**config.mk**
```make
export PLATFORM = asap7
export DESIGN_NAME = uart_tx_arbiter_flat
export DESIGN_NICKNAME = d
export VERILOG_FILES = /design/src/rtl/uart_pkg.sv /design/src/rtl/uart_tx_arbiter_if.sv /design/src/rtl/rr_pick.sv /design/src/rtl/uart_tx_arbiter.sv /design/src/flat_wrapper.sv
export SDC_FILE = /design/constraint.sdc
export NUM_CORES = 1
export LEC_CHECK = 0
export BUFFER_PORTS_ARGS = -buffer_cell BUFx4_ASAP7_75t_R
export CORE_ASPECT_RATIO = 2
export CORE_MARGIN = 1
export CORE_UTILIZATION = 50
export CORNER = BC
export CTS_CLUSTER_DIAMETER = 30
export DETAILED_ROUTE_END_ITERATION = 10
export GPL_TIMING_DRIVEN = 0
export PLACE_DENSITY_LB_ADDON = 0.08
export SYNTH_ARGS = -nofsm -noshare
export SYNTH_HDL_FRONTEND = slang
export SYNTH_SLANG_ARGS = --single-unit
```
**constraint.sdc**
```tcl
# times in ps, capacitances in fF
create_clock -name clk -period 210 [get_ports clk]
set_clock_uncertainty 10 [all_clocks]
set_input_delay 10.5 -clock clk [delete_from_list [all_inputs] [get_ports clk]]
set_output_delay 10.5 -clock clk [all_outputs]
set_load 5 [all_outputs]
```
**src/rtl/uart_pkg.sv**
```systemverilog
// Shared definitions for the UART transmitter sharing logic.
package uart_pkg;

    localparam int unsigned PAYLOAD_BITS_DEF = 8;

    typedef enum logic [2:0] {
        ST_IDLE      = 3'd0,
        ST_LAUNCH    = 3'd1,
        ST_WAIT_BUSY = 3'd2,
        ST_WAIT_DONE = 3'd3,
        ST_HOLD      = 3'd4
    } state_t;

endpackage

```
**src/rtl/uart_tx_arbiter_if.sv**
```systemverilog
// Requester byte handshakes plus the transmitter en/data/busy link.
interface uart_tx_arbiter_if
    import uart_pkg::*;
#(
    parameter int unsigned NUM_REQ      = 3,
    parameter int unsigned PAYLOAD_BITS = PAYLOAD_BITS_DEF
);

    logic [NUM_REQ-1:0]              req_valid;
    logic [NUM_REQ*PAYLOAD_BITS-1:0] req_data;
    logic [NUM_REQ-1:0]              req_last;
    logic [NUM_REQ-1:0]              req_ready;
    logic                            tx_en;
    logic [PAYLOAD_BITS-1:0]         tx_data;
    logic                            tx_busy;

    // Requesters and transmitter side
    modport master (
        output req_valid, req_data, req_last, tx_busy,
        input  req_ready, tx_en, tx_data
    );

    // Arbiter side
    modport slave (
        input  req_valid, req_data, req_last, tx_busy,
        output req_ready, tx_en, tx_data
    );

endinterface

```
**src/rtl/rr_pick.sv**
```systemverilog
// Combinational round-robin picker: first set bit of valid scanning upward from ptr, wrapping at N.
module rr_pick #(
    parameter int unsigned N     = 3,
    parameter int unsigned IDX_W = 2
) (
    input  logic [N-1:0]     valid,
    input  logic [IDX_W-1:0] ptr,
    output logic [IDX_W-1:0] idx,
    output logic             any
);

    always_comb begin
        int unsigned c;
        idx = '0;
        any = 1'b0;
        c   = 0;
        for (int unsigned i = 0; i < N; i++) begin
            // Explicit wrap keeps non-power-of-two N correct
            c = 32'(ptr) + i;
            if (c >= N) c = c - N;
            if (!any && valid[IDX_W'(c)]) begin
                any = 1'b1;
                idx = IDX_W'(c);
            end
        end
    end

endmodule

```
**src/rtl/uart_tx_arbiter.sv**
```systemverilog
// Round-robin arbiter sharing one UART transmitter; a grant is held until a byte marked last
// has been sent, or until the locked owner idles for LOCK_TIMEOUT cycles.
module uart_tx_arbiter
    import uart_pkg::*;
#(
    parameter int unsigned NUM_REQ      = 3,
    parameter int unsigned PAYLOAD_BITS = PAYLOAD_BITS_DEF,
    parameter int unsigned LOCK_TIMEOUT = 1023,
    localparam int unsigned IDX_W       = (NUM_REQ > 1) ? $clog2(NUM_REQ) : 1
) (
    input  logic                 clk,
    input  logic                 rst,
    uart_tx_arbiter_if.slave     bus,
    output logic [IDX_W-1:0]     grant_id,
    output logic                 active
);

    localparam int unsigned CNT_W = (LOCK_TIMEOUT > 0) ? $clog2(LOCK_TIMEOUT + 1) : 1;

    state_t                                state_q, state_n;
    logic [IDX_W-1:0]                      rr_ptr_q, rr_ptr_n;
    logic [IDX_W-1:0]                      grant_q, grant_n;
    logic [IDX_W-1:0]                      pick_idx;
    logic                                  pick_any;
    logic                                  last_q, last_n;
    logic [PAYLOAD_BITS-1:0]               hold_q, hold_n;
    logic [CNT_W-1:0]                      cnt_q, cnt_n;
    logic                                  tx_en_q;
    logic                                  active_q;
    logic [NUM_REQ-1:0]                    ready_c;
    logic [NUM_REQ-1:0][PAYLOAD_BITS-1:0]  req_data_arr;

    assign req_data_arr = bus.req_data;

    function automatic logic [IDX_W-1:0] wrap_inc(input logic [IDX_W-1:0] p);
        return (p == IDX_W'(NUM_REQ - 1)) ? '0 : p + IDX_W'(1);
    endfunction

    rr_pick #(
        .N     (NUM_REQ),
        .IDX_W (IDX_W)
    ) u_rr_pick (
        .valid (bus.req_valid),
        .ptr   (rr_ptr_q),
        .idx   (pick_idx),
        .any   (pick_any)
    );

    // Next-state, accept pulse and capture
    always_comb begin
        state_n  = state_q;
        rr_ptr_n = rr_ptr_q;
        grant_n  = grant_q;
        last_n   = last_q;
        hold_n   = hold_q;
        cnt_n    = cnt_q;
        ready_c  = '0;
        case (state_q)
            ST_IDLE: begin
                if (!bus.tx_busy && pick_any) begin
                    ready_c[pick_idx] = 1'b1;
                    hold_n            = req_data_arr[pick_idx];
                    last_n            = bus.req_last[pick_idx];
                    grant_n           = pick_idx;
                    state_n           = ST_LAUNCH;
                end
            end
            ST_LAUNCH: state_n = ST_WAIT_BUSY;
            ST_WAIT_BUSY: begin
                if (bus.tx_busy) state_n = ST_WAIT_DONE;
            end
            ST_WAIT_DONE: begin
                if (!bus.tx_busy) begin
                    if (last_q) begin
                        rr_ptr_n = wrap_inc(grant_q);
                        state_n  = ST_IDLE;
                    end else begin
                        cnt_n   = '0;
                        state_n = ST_HOLD;
                    end
                end
            end
            ST_HOLD: begin
                if (bus.req_valid[grant_q]) begin
                    ready_c[grant_q] = 1'b1;
                    hold_n           = req_data_arr[grant_q];
                    last_n           = bus.req_last[grant_q];
                    state_n          = ST_LAUNCH;
                end else if (LOCK_TIMEOUT != 0 && cnt_q == CNT_W'(LOCK_TIMEOUT - 1)) begin
                    rr_ptr_n = wrap_inc(grant_q);
                    state_n  = ST_IDLE;
                end else if (cnt_q != '1) begin
                    cnt_n = cnt_q + CNT_W'(1);
                end
            end
            default: state_n = ST_IDLE;
        endcase
    end

    always_ff @(posedge clk) begin
        if (rst) begin
            state_q  <= ST_IDLE;
            rr_ptr_q <= '0;
            grant_q  <= '0;
            last_q   <= 1'b0;
            hold_q   <= '0;
            cnt_q    <= '0;
            tx_en_q  <= 1'b0;
            active_q <= 1'b0;
        end else begin
            state_q  <= state_n;
            rr_ptr_q <= rr_ptr_n;
            grant_q  <= grant_n;
            last_q   <= last_n;
            hold_q   <= hold_n;
            cnt_q    <= cnt_n;
            tx_en_q  <= (state_n == ST_LAUNCH);
            active_q <= (state_n != ST_IDLE);
        end
    end

    // Accept pulse is combinational; masked while reset is held
    assign bus.req_ready = rst ? '0 : ready_c;
    assign bus.tx_en     = tx_en_q;
    assign bus.tx_data   = hold_q;
    assign grant_id      = grant_q;
    assign active        = active_q;

endmodule

```
**src/flat_wrapper.sv**
```systemverilog
// flat-port wrapper written by rule: the top's interface ports become plain ports
module uart_tx_arbiter_flat import uart_pkg::*;
#(
    parameter int unsigned NUM_REQ      = 3,
    parameter int unsigned PAYLOAD_BITS = PAYLOAD_BITS_DEF,
    parameter int unsigned LOCK_TIMEOUT = 1023,
    localparam int unsigned IDX_W       = (NUM_REQ > 1) ? $clog2(NUM_REQ) : 1
)
  (clk, rst, grant_id, active, bus_req_valid, bus_req_data, bus_req_last, bus_tx_busy, bus_req_ready, bus_tx_en, bus_tx_data);
  uart_tx_arbiter_if #(.NUM_REQ(NUM_REQ), .PAYLOAD_BITS(PAYLOAD_BITS)) bus_i ();
  input  logic clk;
  input  logic rst;
  output logic [IDX_W-1:0] grant_id;
  output logic active;
  input wire logic [$bits(bus_i.req_valid)-1:0] bus_req_valid;
  input wire logic [$bits(bus_i.req_data)-1:0] bus_req_data;
  input wire logic [$bits(bus_i.req_last)-1:0] bus_req_last;
  input wire logic [$bits(bus_i.tx_busy)-1:0] bus_tx_busy;
  output wire logic [$bits(bus_i.req_ready)-1:0] bus_req_ready;
  output wire logic [$bits(bus_i.tx_en)-1:0] bus_tx_en;
  output wire logic [$bits(bus_i.tx_data)-1:0] bus_tx_data;
  assign bus_i.req_valid = bus_req_valid;
  assign bus_i.req_data = bus_req_data;
  assign bus_i.req_last = bus_req_last;
  assign bus_i.tx_busy = bus_tx_busy;
  assign bus_req_ready = bus_i.req_ready;
  assign bus_tx_en = bus_i.tx_en;
  assign bus_tx_data = bus_i.tx_data;
  uart_tx_arbiter #(.NUM_REQ(NUM_REQ), .PAYLOAD_BITS(PAYLOAD_BITS), .LOCK_TIMEOUT(LOCK_TIMEOUT)) u_core (.clk(clk), .rst(rst), .bus(bus_i), .grant_id(grant_id), .active(active));
endmodule
```
======== After elaboration in Yosys (flattened, before gate mapping) ========
Cells that the tools add are included.
operators by class
  $add $sub $neg .......................... 7
  $lt $le $gt $ge ......................... 10
  equality and inequality tests ........... 17
  multiplexer cells ....................... 58
  reductions and logical operators ........ 16
operators with widths
  cell                                                                      number
  10-bit two-way mux                                                        5
  8-bit binary-select mux with 2-bit select                                 2
  8-bit two-way mux                                                         4
  3-bit two-way mux                                                         9
  2-bit two-way mux                                                         11
  10-bit one-hot mux with 2 select lines                                    1
  8-bit one-hot mux with 2 select lines                                     1
  2-bit by 3-bit < comparator with 1-bit output (second input constant)     5
  3-bit one-hot mux with 5 select lines                                     1
  1-bit two-way mux                                                         13
  1-bit binary-select mux with 2-bit select                                 6
  10-bit by 1-bit adder with 10-bit output (second input constant)          1
  10-bit == test (second input constant)                                    1
  10-bit inequality test (second input constant)                            1
  2-bit by 1-bit inequality test with 1-bit output (second input constant)  5
  2-bit inequality test (second input constant)                             4
  3-bit by 1-bit == test with 1-bit output (second input constant)          2
  3-bit by 2-bit == test with 1-bit output (second input constant)          2
  3-bit by 2-bit >= comparator with 1-bit output (second input constant)    2
  3-bit one-hot mux with 2 select lines                                     1
  6-bit AND reduction                                                       1
  2-bit subtractor (second input constant)                                  3
  1-bit logical AND                                                         5
  5-bit AND reduction                                                       1
  other kinds (16)                                                          21
storage, ports and cells
  register bits after elaboration ......... 28
  output and inout bits ................... 15

======== Longest topological paths before layout ========
Gate-level depths: netlist of run 1.
  depth after elaboration ................. 18
  depth in mapped cells ................... 7

======== By module ========
From an unflattened synthesis of run 1, not the netlist that was laid out.
second synthesis, totals
  cells, all modules ...................... 258
  area total of the unflattened synthesis .. 29.320 sq um
modules (own cells, without submodules)
  module           times used  cells each  area an instance (sq um)
  uart_tx_arbiter  1           249         28.460
  rr_pick          1           9           0.860

======== Least setup slack after synthesis of run 1 ========
Ideal clock, no wire load.
  path type ............................... reg2reg
  from .................................... register u_core.cnt_q[3]
  to ...................................... register u_core.cnt_q[4]
  setup time .............................. 15.2 ps
  arrival time ............................ 198.7 ps
  data required time ...................... 184.8 ps
  setup slack ............................. -13.9 ps
  cell stages (with the launch flop) ...... 7
  period minus slack after synthesis ...... 223.9 ps
  cell sequence ........................... DFFHQNx1 -> OR4x1 -> OR5x1 -> OA211x2 -> BUFx3 -> NAND2x1 -> OA211x2
between the ends
  word-level cells in the longest chain between the ends .. 5
  elaborated cells between the ends (all ways) .. 10
  those cells by class .................... add/sub (1); eq/ne (4); mux (4); reduce/logical (1)
ends and longest elaborated chain
  item                                      RTL line                RTL
  start: declaration                        uart_tx_arbiter.sv:27   logic [CNT_W-1:0] cnt_q, cnt_n;
  start signal: assignment                  uart_tx_arbiter.sv:116  cnt_q <= cnt_n;
  10-bit by 1-bit adder with 10-bit output  uart_tx_arbiter.sv:93   cnt_n = cnt_q + CNT_W'(1);
  10-bit two-way mux                        uart_tx_arbiter.sv:92   end else if (cnt_q != '1) begin
  10-bit two-way mux                        uart_tx_arbiter.sv:89   end else if (LOCK_TIMEOUT != 0 && cnt_q == CNT_W'(LOCK_TIMEOUT - 1)) begin
  10-bit two-way mux                        uart_tx_arbiter.sv:84   if (bus.req_valid[grant_q]) begin
  10-bit one-hot mux with 2 select lines    uart_tx_arbiter.sv:58   case (state_q)
Several ways; a longest one is shown, not always the timed one. The select of a mux whose other input is x is not followed.
A chain may end at the register's enable or synchronous reset.

======== Worst setup path in the final report of run 1 ========
  from .................................... register u_core.state_q[0]
  to ...................................... output port bus_req_ready[1]
between the ends
  word-level cells in the longest chain between the ends .. 3
  elaborated cells between the ends (all ways) .. 4
  those cells by class .................... eq/ne (1); mux (2); reduce/logical (1)
ends and longest elaborated chain
  item                                              RTL line                RTL
  start: declaration                                uart_tx_arbiter.sv:20   state_t state_q, state_n;
  start signal: assignment                          uart_tx_arbiter.sv:111  state_q <= state_n;
  3-bit == test or 3-bit zero test (tied branches)  uart_tx_arbiter.sv:58
  3-bit one-hot mux with 2 select lines *           uart_tx_arbiter.sv:58
  3-bit two-way mux *                               uart_tx_arbiter.sv:123  assign bus.req_ready = rst ? '0 : ready_c;
  end: declaration                                  flat_wrapper.sv:19      output wire logic [$bits(bus_i.req_ready)-1:0] bus_req_ready;
Mark *: on every way between the ends. The rest lies on a longest branch, timed or not.

==> flow_summary.ini, run 1 <==
[clock_tree]
ctsLongestPathBuffers = 2
worst_skew_pair.late_latency_ps = 42
cts_sinks = 28
cts_buffers = 3
cts_tree = done
root_buffer = BUFx4
clkTransAtPathRegs_ps = 23
h-tree-depth = 1

[floorplanning]
die_y_um = 12.88
initial_core_util_pct = 50.75
coreArea_um2 = 58.32
pin_count = 48
num_rows = 40
dieArea_um2 = 95.83
die_width_um = 7.440

[timing]
setup_slack_ps = -13.38
setup_viol = 10
tightest_slew_ps = 55.79
tns_ps = -54.69
rsz0062_at_grt = true
finalCritPeriodShare_pct = 106.4
max_slew_margin_pct = 82.57
hold_ws_ps = 2.564
min_period_ps = 223.4
clock.fmax_mhz = 4477
hold_violations = 0
maxSlewViolCount = 0

[power_and_ir_drop]
ir_worst_vdd_mv = 7.176
p_per_area_nw_per_um2 = 12020
p_leak_nw = 29.31

[route]
drt-pass1-iter-count = 3
antenna_left = 0
drc = 0
via_per_inst = 6.772
vias = 2790
dr.first_iter.drc_count = 118
wire_per_inst_um = 1.828
wl_um = 753

[worst_setup_path]
critPathBufInv = 2
path_class = reg -> out
critPathLaunchType = flip-flop
cp-end-kind = output port
path_cells = NAND2x2 > OR2x2 > BUFx4f > OR4x1 > AOI21x1 > BUFx6f
critPathSlowestCell = DFFHQNx1
cp_max_fo = 10
required_ps = 190
slowest_delay_ps = 48
critPathTopFamily = simple AND/OR/NAND/NOR gates
critPathArrivalTime_ps = 203

[global_route]
grt_pass1_vias = 2556
overflow = 0
grt_start_max_net_pins = 17
grt_pass1_wl_um = 1194
grt_usage_pct = 9.531

[cells_and_area]
final_nets = 366
finish.utilization_pct = 69.77
diodes = 0
final_layout_size_suffix_gt1_share_pct = 47.59
area_growth_pct = 37.49

[status]
violations = setup timing
status = finished, violations left

[synth]
ys_types = 27
syn-num-nets = 287
syn_inst = 254
yosysWarnings = 1
synth_area_per_cell_um2 = 0.1165
ys_seq_area_share_pct = 27.59
syn_area_um2 = 29.60
ys_seq_elements = 28

[place]
portBuffers = 46
post-place-ws_ps = -18.74
gp_congestion = 0.5075
hpwl_um = 518.7

[worst_hold_path]
hold_path.class = in -> reg

[flow_run]
drv_cap = 0
sequential cells by signal, summed over array words and instances, names as in the netlist:
name                cells
u_core.bus.tx_en        1
u_core.grant_id         2
u_core.rr_ptr_q         2
u_core.bus.tx_data      8
u_core.cnt_q           10
u_core.state_q          3
u_core.last_q           1
u_core.active           1
cells by family after synthesis:
group	count (synthesis)	synth area share, %
AND/OR/NAND/NOR	99	30.54
AO/OA/AOI/OAI	83	33.45
flip-flops	28	27.59
buffers and inverters	44	8.424
layout make-up:
type	count	area [um2]
plain buffers	13	1.487
multi-input cells	182	19.35
well taps	80	2.333
repair buffers	77	7.713
fillers	316	17.63
clock inverters	1	0.07290
clock buffers	3	0.3062
flip-flops and latches	28	8.194
inverters	28	1.239
synth_stat cells:
library cell	number	area [um2]
NOR3x1	1	0.1604
OR5x1	2	0.2333
NAND2x1	12	1.050
OAI21x1	1	0.1166
OA21x2	11	1.123
OA33x2	1	0.1458
AND2x2	26	2.274
AOI211x1	4	0.6998
AND3x1	22	1.925
AO21x1	25	2.187
AND4x1	4	0.4082
DFFHQNx1	28	8.165
AO32x1	18	2.100
AOI21x1	8	0.9331
BUFx3	2	0.1750
OR2x2	3	0.2624
AOI22x1	1	0.1458
OR4x1	13	1.327
AO221x1	4	0.5832
BUFx6f	1	0.1458
OR3x1	6	0.5249
AO211x2	3	0.6998
AO31x2	3	0.6998
OA211x2	4	0.4666
NOR2x1	10	0.8748
INVx1	28	1.225
BUFx2	13	0.9477
path summary, 6_finish.rpt:
path,start,end,slack (ps),depth (start not counted)
setup / recovery,u_core.state_q[0],bus_req_ready[1],-13,6
hold / removal,rst,u_core.rr_ptr_q[0],3,4
hold reg to reg,u_core.bus.tx_data[4],u_core.bus.tx_data[4],34,2
setup reg to reg,u_core.cnt_q[4],u_core.cnt_q[0],-6,6
per-layer routing:
metal,routed length (um),vias up,GRT usage [%],part of all wire (%)
M7,0,-,0,0
M6,0,0,0,0
M5,29,0,3.564,3.9
M4,82,31,2.104,11
M3,382,213,19.78,51
M2,259,1459,20.74,34
M1,-,1087,-,-
tightest hold or removal path, stage by stage:
cell and delay [ps]:
BUFx2 10, BUFx2 16, BUFx2 22, AOI21x1 8
metrics by stage:
step           instances  cell area, um2  total power [mW]
6_report             412           40.69            0.4890
5_1_grt              412           40.69            0.5024
4_1_cts              409           39.99            0.4876
3_5_place_dp         380           36.65            0.3685
3_3_place_gp         380           36.65            0.3676
2_1_floorplan        254           29.63            0.3212
placed cells by master, fill, tap and decap left out, types with 11 or more instances in the layout:
master     n
BUFx4     46
AO32x1    18
BUFx3     28
AO21x1    24
OA21x2    11
DFFHQNx1  26
OR4x1     13
AND3x1    21
INVx1     27
AND2x2    26
power by group:
group          total (mW)  internal [mW]  switching, mW
clock network       0.106         0.0375         0.0683
registers           0.219          0.215        0.00438
logic               0.164         0.0895         0.0747
total               0.489          0.342          0.147
timing repair:
| action | CTS | global route |
|---|---|---|
| setup endpoints to repair | 22 | 23 |
| cloned | 1 | 1 |
| setup buffers | 21 | 4 |
| resized for setup | 24 | 19 |
| endpoints found under the hold margin | 8 | 0 |
| pin swaps | 16 | 15 |
| hold buffers | 4 | 0 |
Power figures use the tool's default switching activity.
==> run 2: changes to the inputs <==
ABC_AREA = 1   (was unset)
CORE_UTILIZATION = 45   (was 50)
==> run 2 against run 1 <==
The flow still finishes with violations (setup timing). Critical endpoint is now bus_req_ready[0]. First-iteration DRC count is 69% lower. Clock power is essentially flat. Sequential share of layout area is 4.9 points lower. Power grew 15%. Critical path depth rose by 9. Worst setup slack got worse by 51 ps. Fmax decreased by 19%. Largest power group is now combinational cells. Final area is 32% higher.
==> flow_summary.ini, run 2 <==
[status]
status = finished, violations left
violations = setup timing

[power_and_ir_drop]
p_total_uw = 564.8
p_per_area_nw_per_um2 = 10520
p_leak_nw = 38.60
ir_worst_vdd_mv = 3.030

[timing]
finalCritPeriodShare_pct = 130.6
hold_violations = 0
clock.fmax_mhz = 3646
maxSlewViolCount = 0
tightest_slew_ps = 57.49
setup_viol = 13
rsz0062_at_grt = true
setup_slack_ps = -64.26
tns_ps = -516.8
min_period_ps = 274.3
max_slew_margin_pct = 82.03

[floorplanning]
die_y_um = 14.92
dieArea_um2 = 126.3
coreArea_um2 = 81.55
die_width_um = 8.461
initial_core_util_pct = 46.08
pin_count = 48
num_rows = 47

[clock_tree]
cts_sinks = 28
cts_buffers = 3
cts_tree = done
root_buffer = BUFx4
clkTransAtPathRegs_ps = 25
ctsLongestPathBuffers = 2
worst_skew_pair.late_latency_ps = 44
h-tree-depth = 1

[place]
gp_congestion = 0.5139
placed_cells = 480
dpl-instance-area_um2 = 45.53
portBuffers = 47
hpwl_um = 667.2

[cells_and_area]
final_layout_size_suffix_gt1_share_pct = 42.55
instances_no_fill = 557
final_nets = 497
area_growth_pct = 42.88
diodes = 0
mostFrequentLayoutCells = NAND2x1 (60), BUFx2 (48), BUFx4 (47)
top_register = u_core.cnt_q
final_area_um2 = 53.68
final_common_cell = NAND2x1
largest_reg_flops = 10
fillers = 488

[global_route]
overflow = 0
grt_start_max_net_pins = 17
grt_pass1_vias = 3253
grt_pass1_wl_um = 1436
grt_usage_pct = 9.153

[worst_setup_path]
cp_max_fo = 5
timing.rr.end = u_core.bus.tx_data[3]
r2r_cells = 16
rrSetupSlack_ps = -40
worstReg2RegStart = u_core.rr_ptr_q[1]
required_ps = 190
cp-end-kind = output port
path_class = reg -> out
critPathLaunchType = flip-flop
critPathArrivalTime_ps = 254

[synth]
ys_types = 31
yosysWarnings = 1
synth_top_area_share_pct = 21.73
yosysMostFrequentCell = NAND2x1
synth_largest_area_cell = DFFHQNx1
synth_top_cells_by_count = NAND2x1 (65), INVx1 (50), NOR2x1 (40), AOI21x1 (36), OAI21x1 (31)
syn_inst = 339
ys_seq_area_share_pct = 21.73
yosys_most_used_dff = DFFHQNx1
ys_seq_elements = 28
synth_area_per_cell_um2 = 0.1108
syn-num-nets = 372
syn_area_um2 = 37.57
synth_area_leaders = DFFHQNx1 (22%), NAND2x1 (15%), AOI21x1 (11%)
async_reset_ff_share_pct = 0

[route]
via_per_inst = 5.700
vias = 3175
drc = 0
wl_um = 900
dr.first_iter.drc_count = 36
drt-pass1-iter-count = 2
wire_per_inst_um = 1.616
antenna_left = 0

[worst_hold_path]
min_to = u_core.last_q
hold_path.class = in -> reg
worstHoldStart = bus_req_last[0]
holdPathStages = 6

[flow_run]
drv_cap = 0
run 2: changes by cell type after synthesis, moves of 18 or more:
cell / delta
NOR2x1: +30
AOI21x1: +28
NAND2x1: +53
OAI21x1: +30
INVx1: +22
AO32x1: -18
run 2: where the power goes:
part	switching, mW	internal, mW	leakage, nW
logic	0.125	0.111	33.7
registers	0.00491	0.217	4.58
clock network	0.0694	0.0375	0.277
total	0.199	0.365	38.6
run 2: critical path, cell delays in order (launching register included):
cell and delay, ps:
DFFHQNx1 42, BUFx6f 17, BUFx6f 13, NAND2x2 9, NOR2x1 10, NOR2x1 9, NAND2x1 10, NAND2x1 8
OAI21x1 18, INVx3 8, NAND2x2 12, BUFx12f 15, INVx5 5, NAND2x2 6, AOI21x1 9, BUFx6f 17
run 2: how the worst max path moves through the flow:
stage	start	slack, ps	cells after the start	to
2_1_floorplan	u_core.rr_ptr_q[1]	-30	12	bus_req_ready[0]
3_3_place_gp	u_core.rr_ptr_q[1]	-63	13	bus_req_ready[0]
3_5_place_dp	u_core.rr_ptr_q[1]	-64	13	bus_req_ready[0]
4_1_cts	u_core.rr_ptr_q[0]	-71	13	bus_req_ready[1]
5_1_grt	u_core.rr_ptr_q[1]	-75	15	bus_req_ready[0]
6_report	u_core.rr_ptr_q[1]	-64	15	bus_req_ready[0]
run 2: cells by family (layout without fill, tap and decap cells):
group | after synthesis | after routing | synth area share, %
AND/OR/NAND/NOR | 138 | 139 | 34.07
XOR/XNOR | 5 | 5 | 2.173
flip-flops | 28 | 28 | 21.73
AO/OA/AOI/OAI | 97 | 97 | 30.19
buffers and inverters | 71 | 194 | 11.84
run 2: repair_timing:
action | in CTS | in global routing
setup endpoints to repair | 27 | 25
hold endpoints to repair | 18 | 0
pin swaps | 17 | 16
resized for setup | 32 | 15
hold buffers | 43 | 0
setup buffers | 27 | 6
gates cloned | 1 | 0
run 2: metal layers:
layer / vias up / wire (um) / global-route usage [%] / share of wire (%)
M4: 29 / 47 / 1.394 / 5.2
M2: 1701 / 267 / 14.30 / 30
M7: - / 0 / 0 / 0
M3: 110 / 552 / 24.02 / 61
M1: 1335 / - / - / -
M5: 0 / 33 / 3.188 / 3.7
M6: 0 / 0 / 0 / 0
run 2: layout make-up:
cell class              instances  area (um2)  share of cell area (%)
flip-flops and latches         28       8.165                   15.21
clock inverters                 1     0.07290                  0.1358
multi-input cells             241       26.19                   48.78
well taps                      94       2.741                   5.106
plain buffers                  16       2.143                   3.992
repair buffers                120       11.45                   21.32
clock buffers                   3      0.3062                  0.5703
inverters                      54       2.624                   4.889
run 2: metrics by stage:
step	util, %	worst slack, ps	hold slack [ps]
after CTS	64.99	-70.62	0.1927
after detailed placement	55.84	-63.85	31.26
after global placement	55.84	-62.55	30.96
after global routing	65.83	-74.62	0.4499
after floorplan	-	-30.24	10.57
final	65.83	-64.26	0.3681
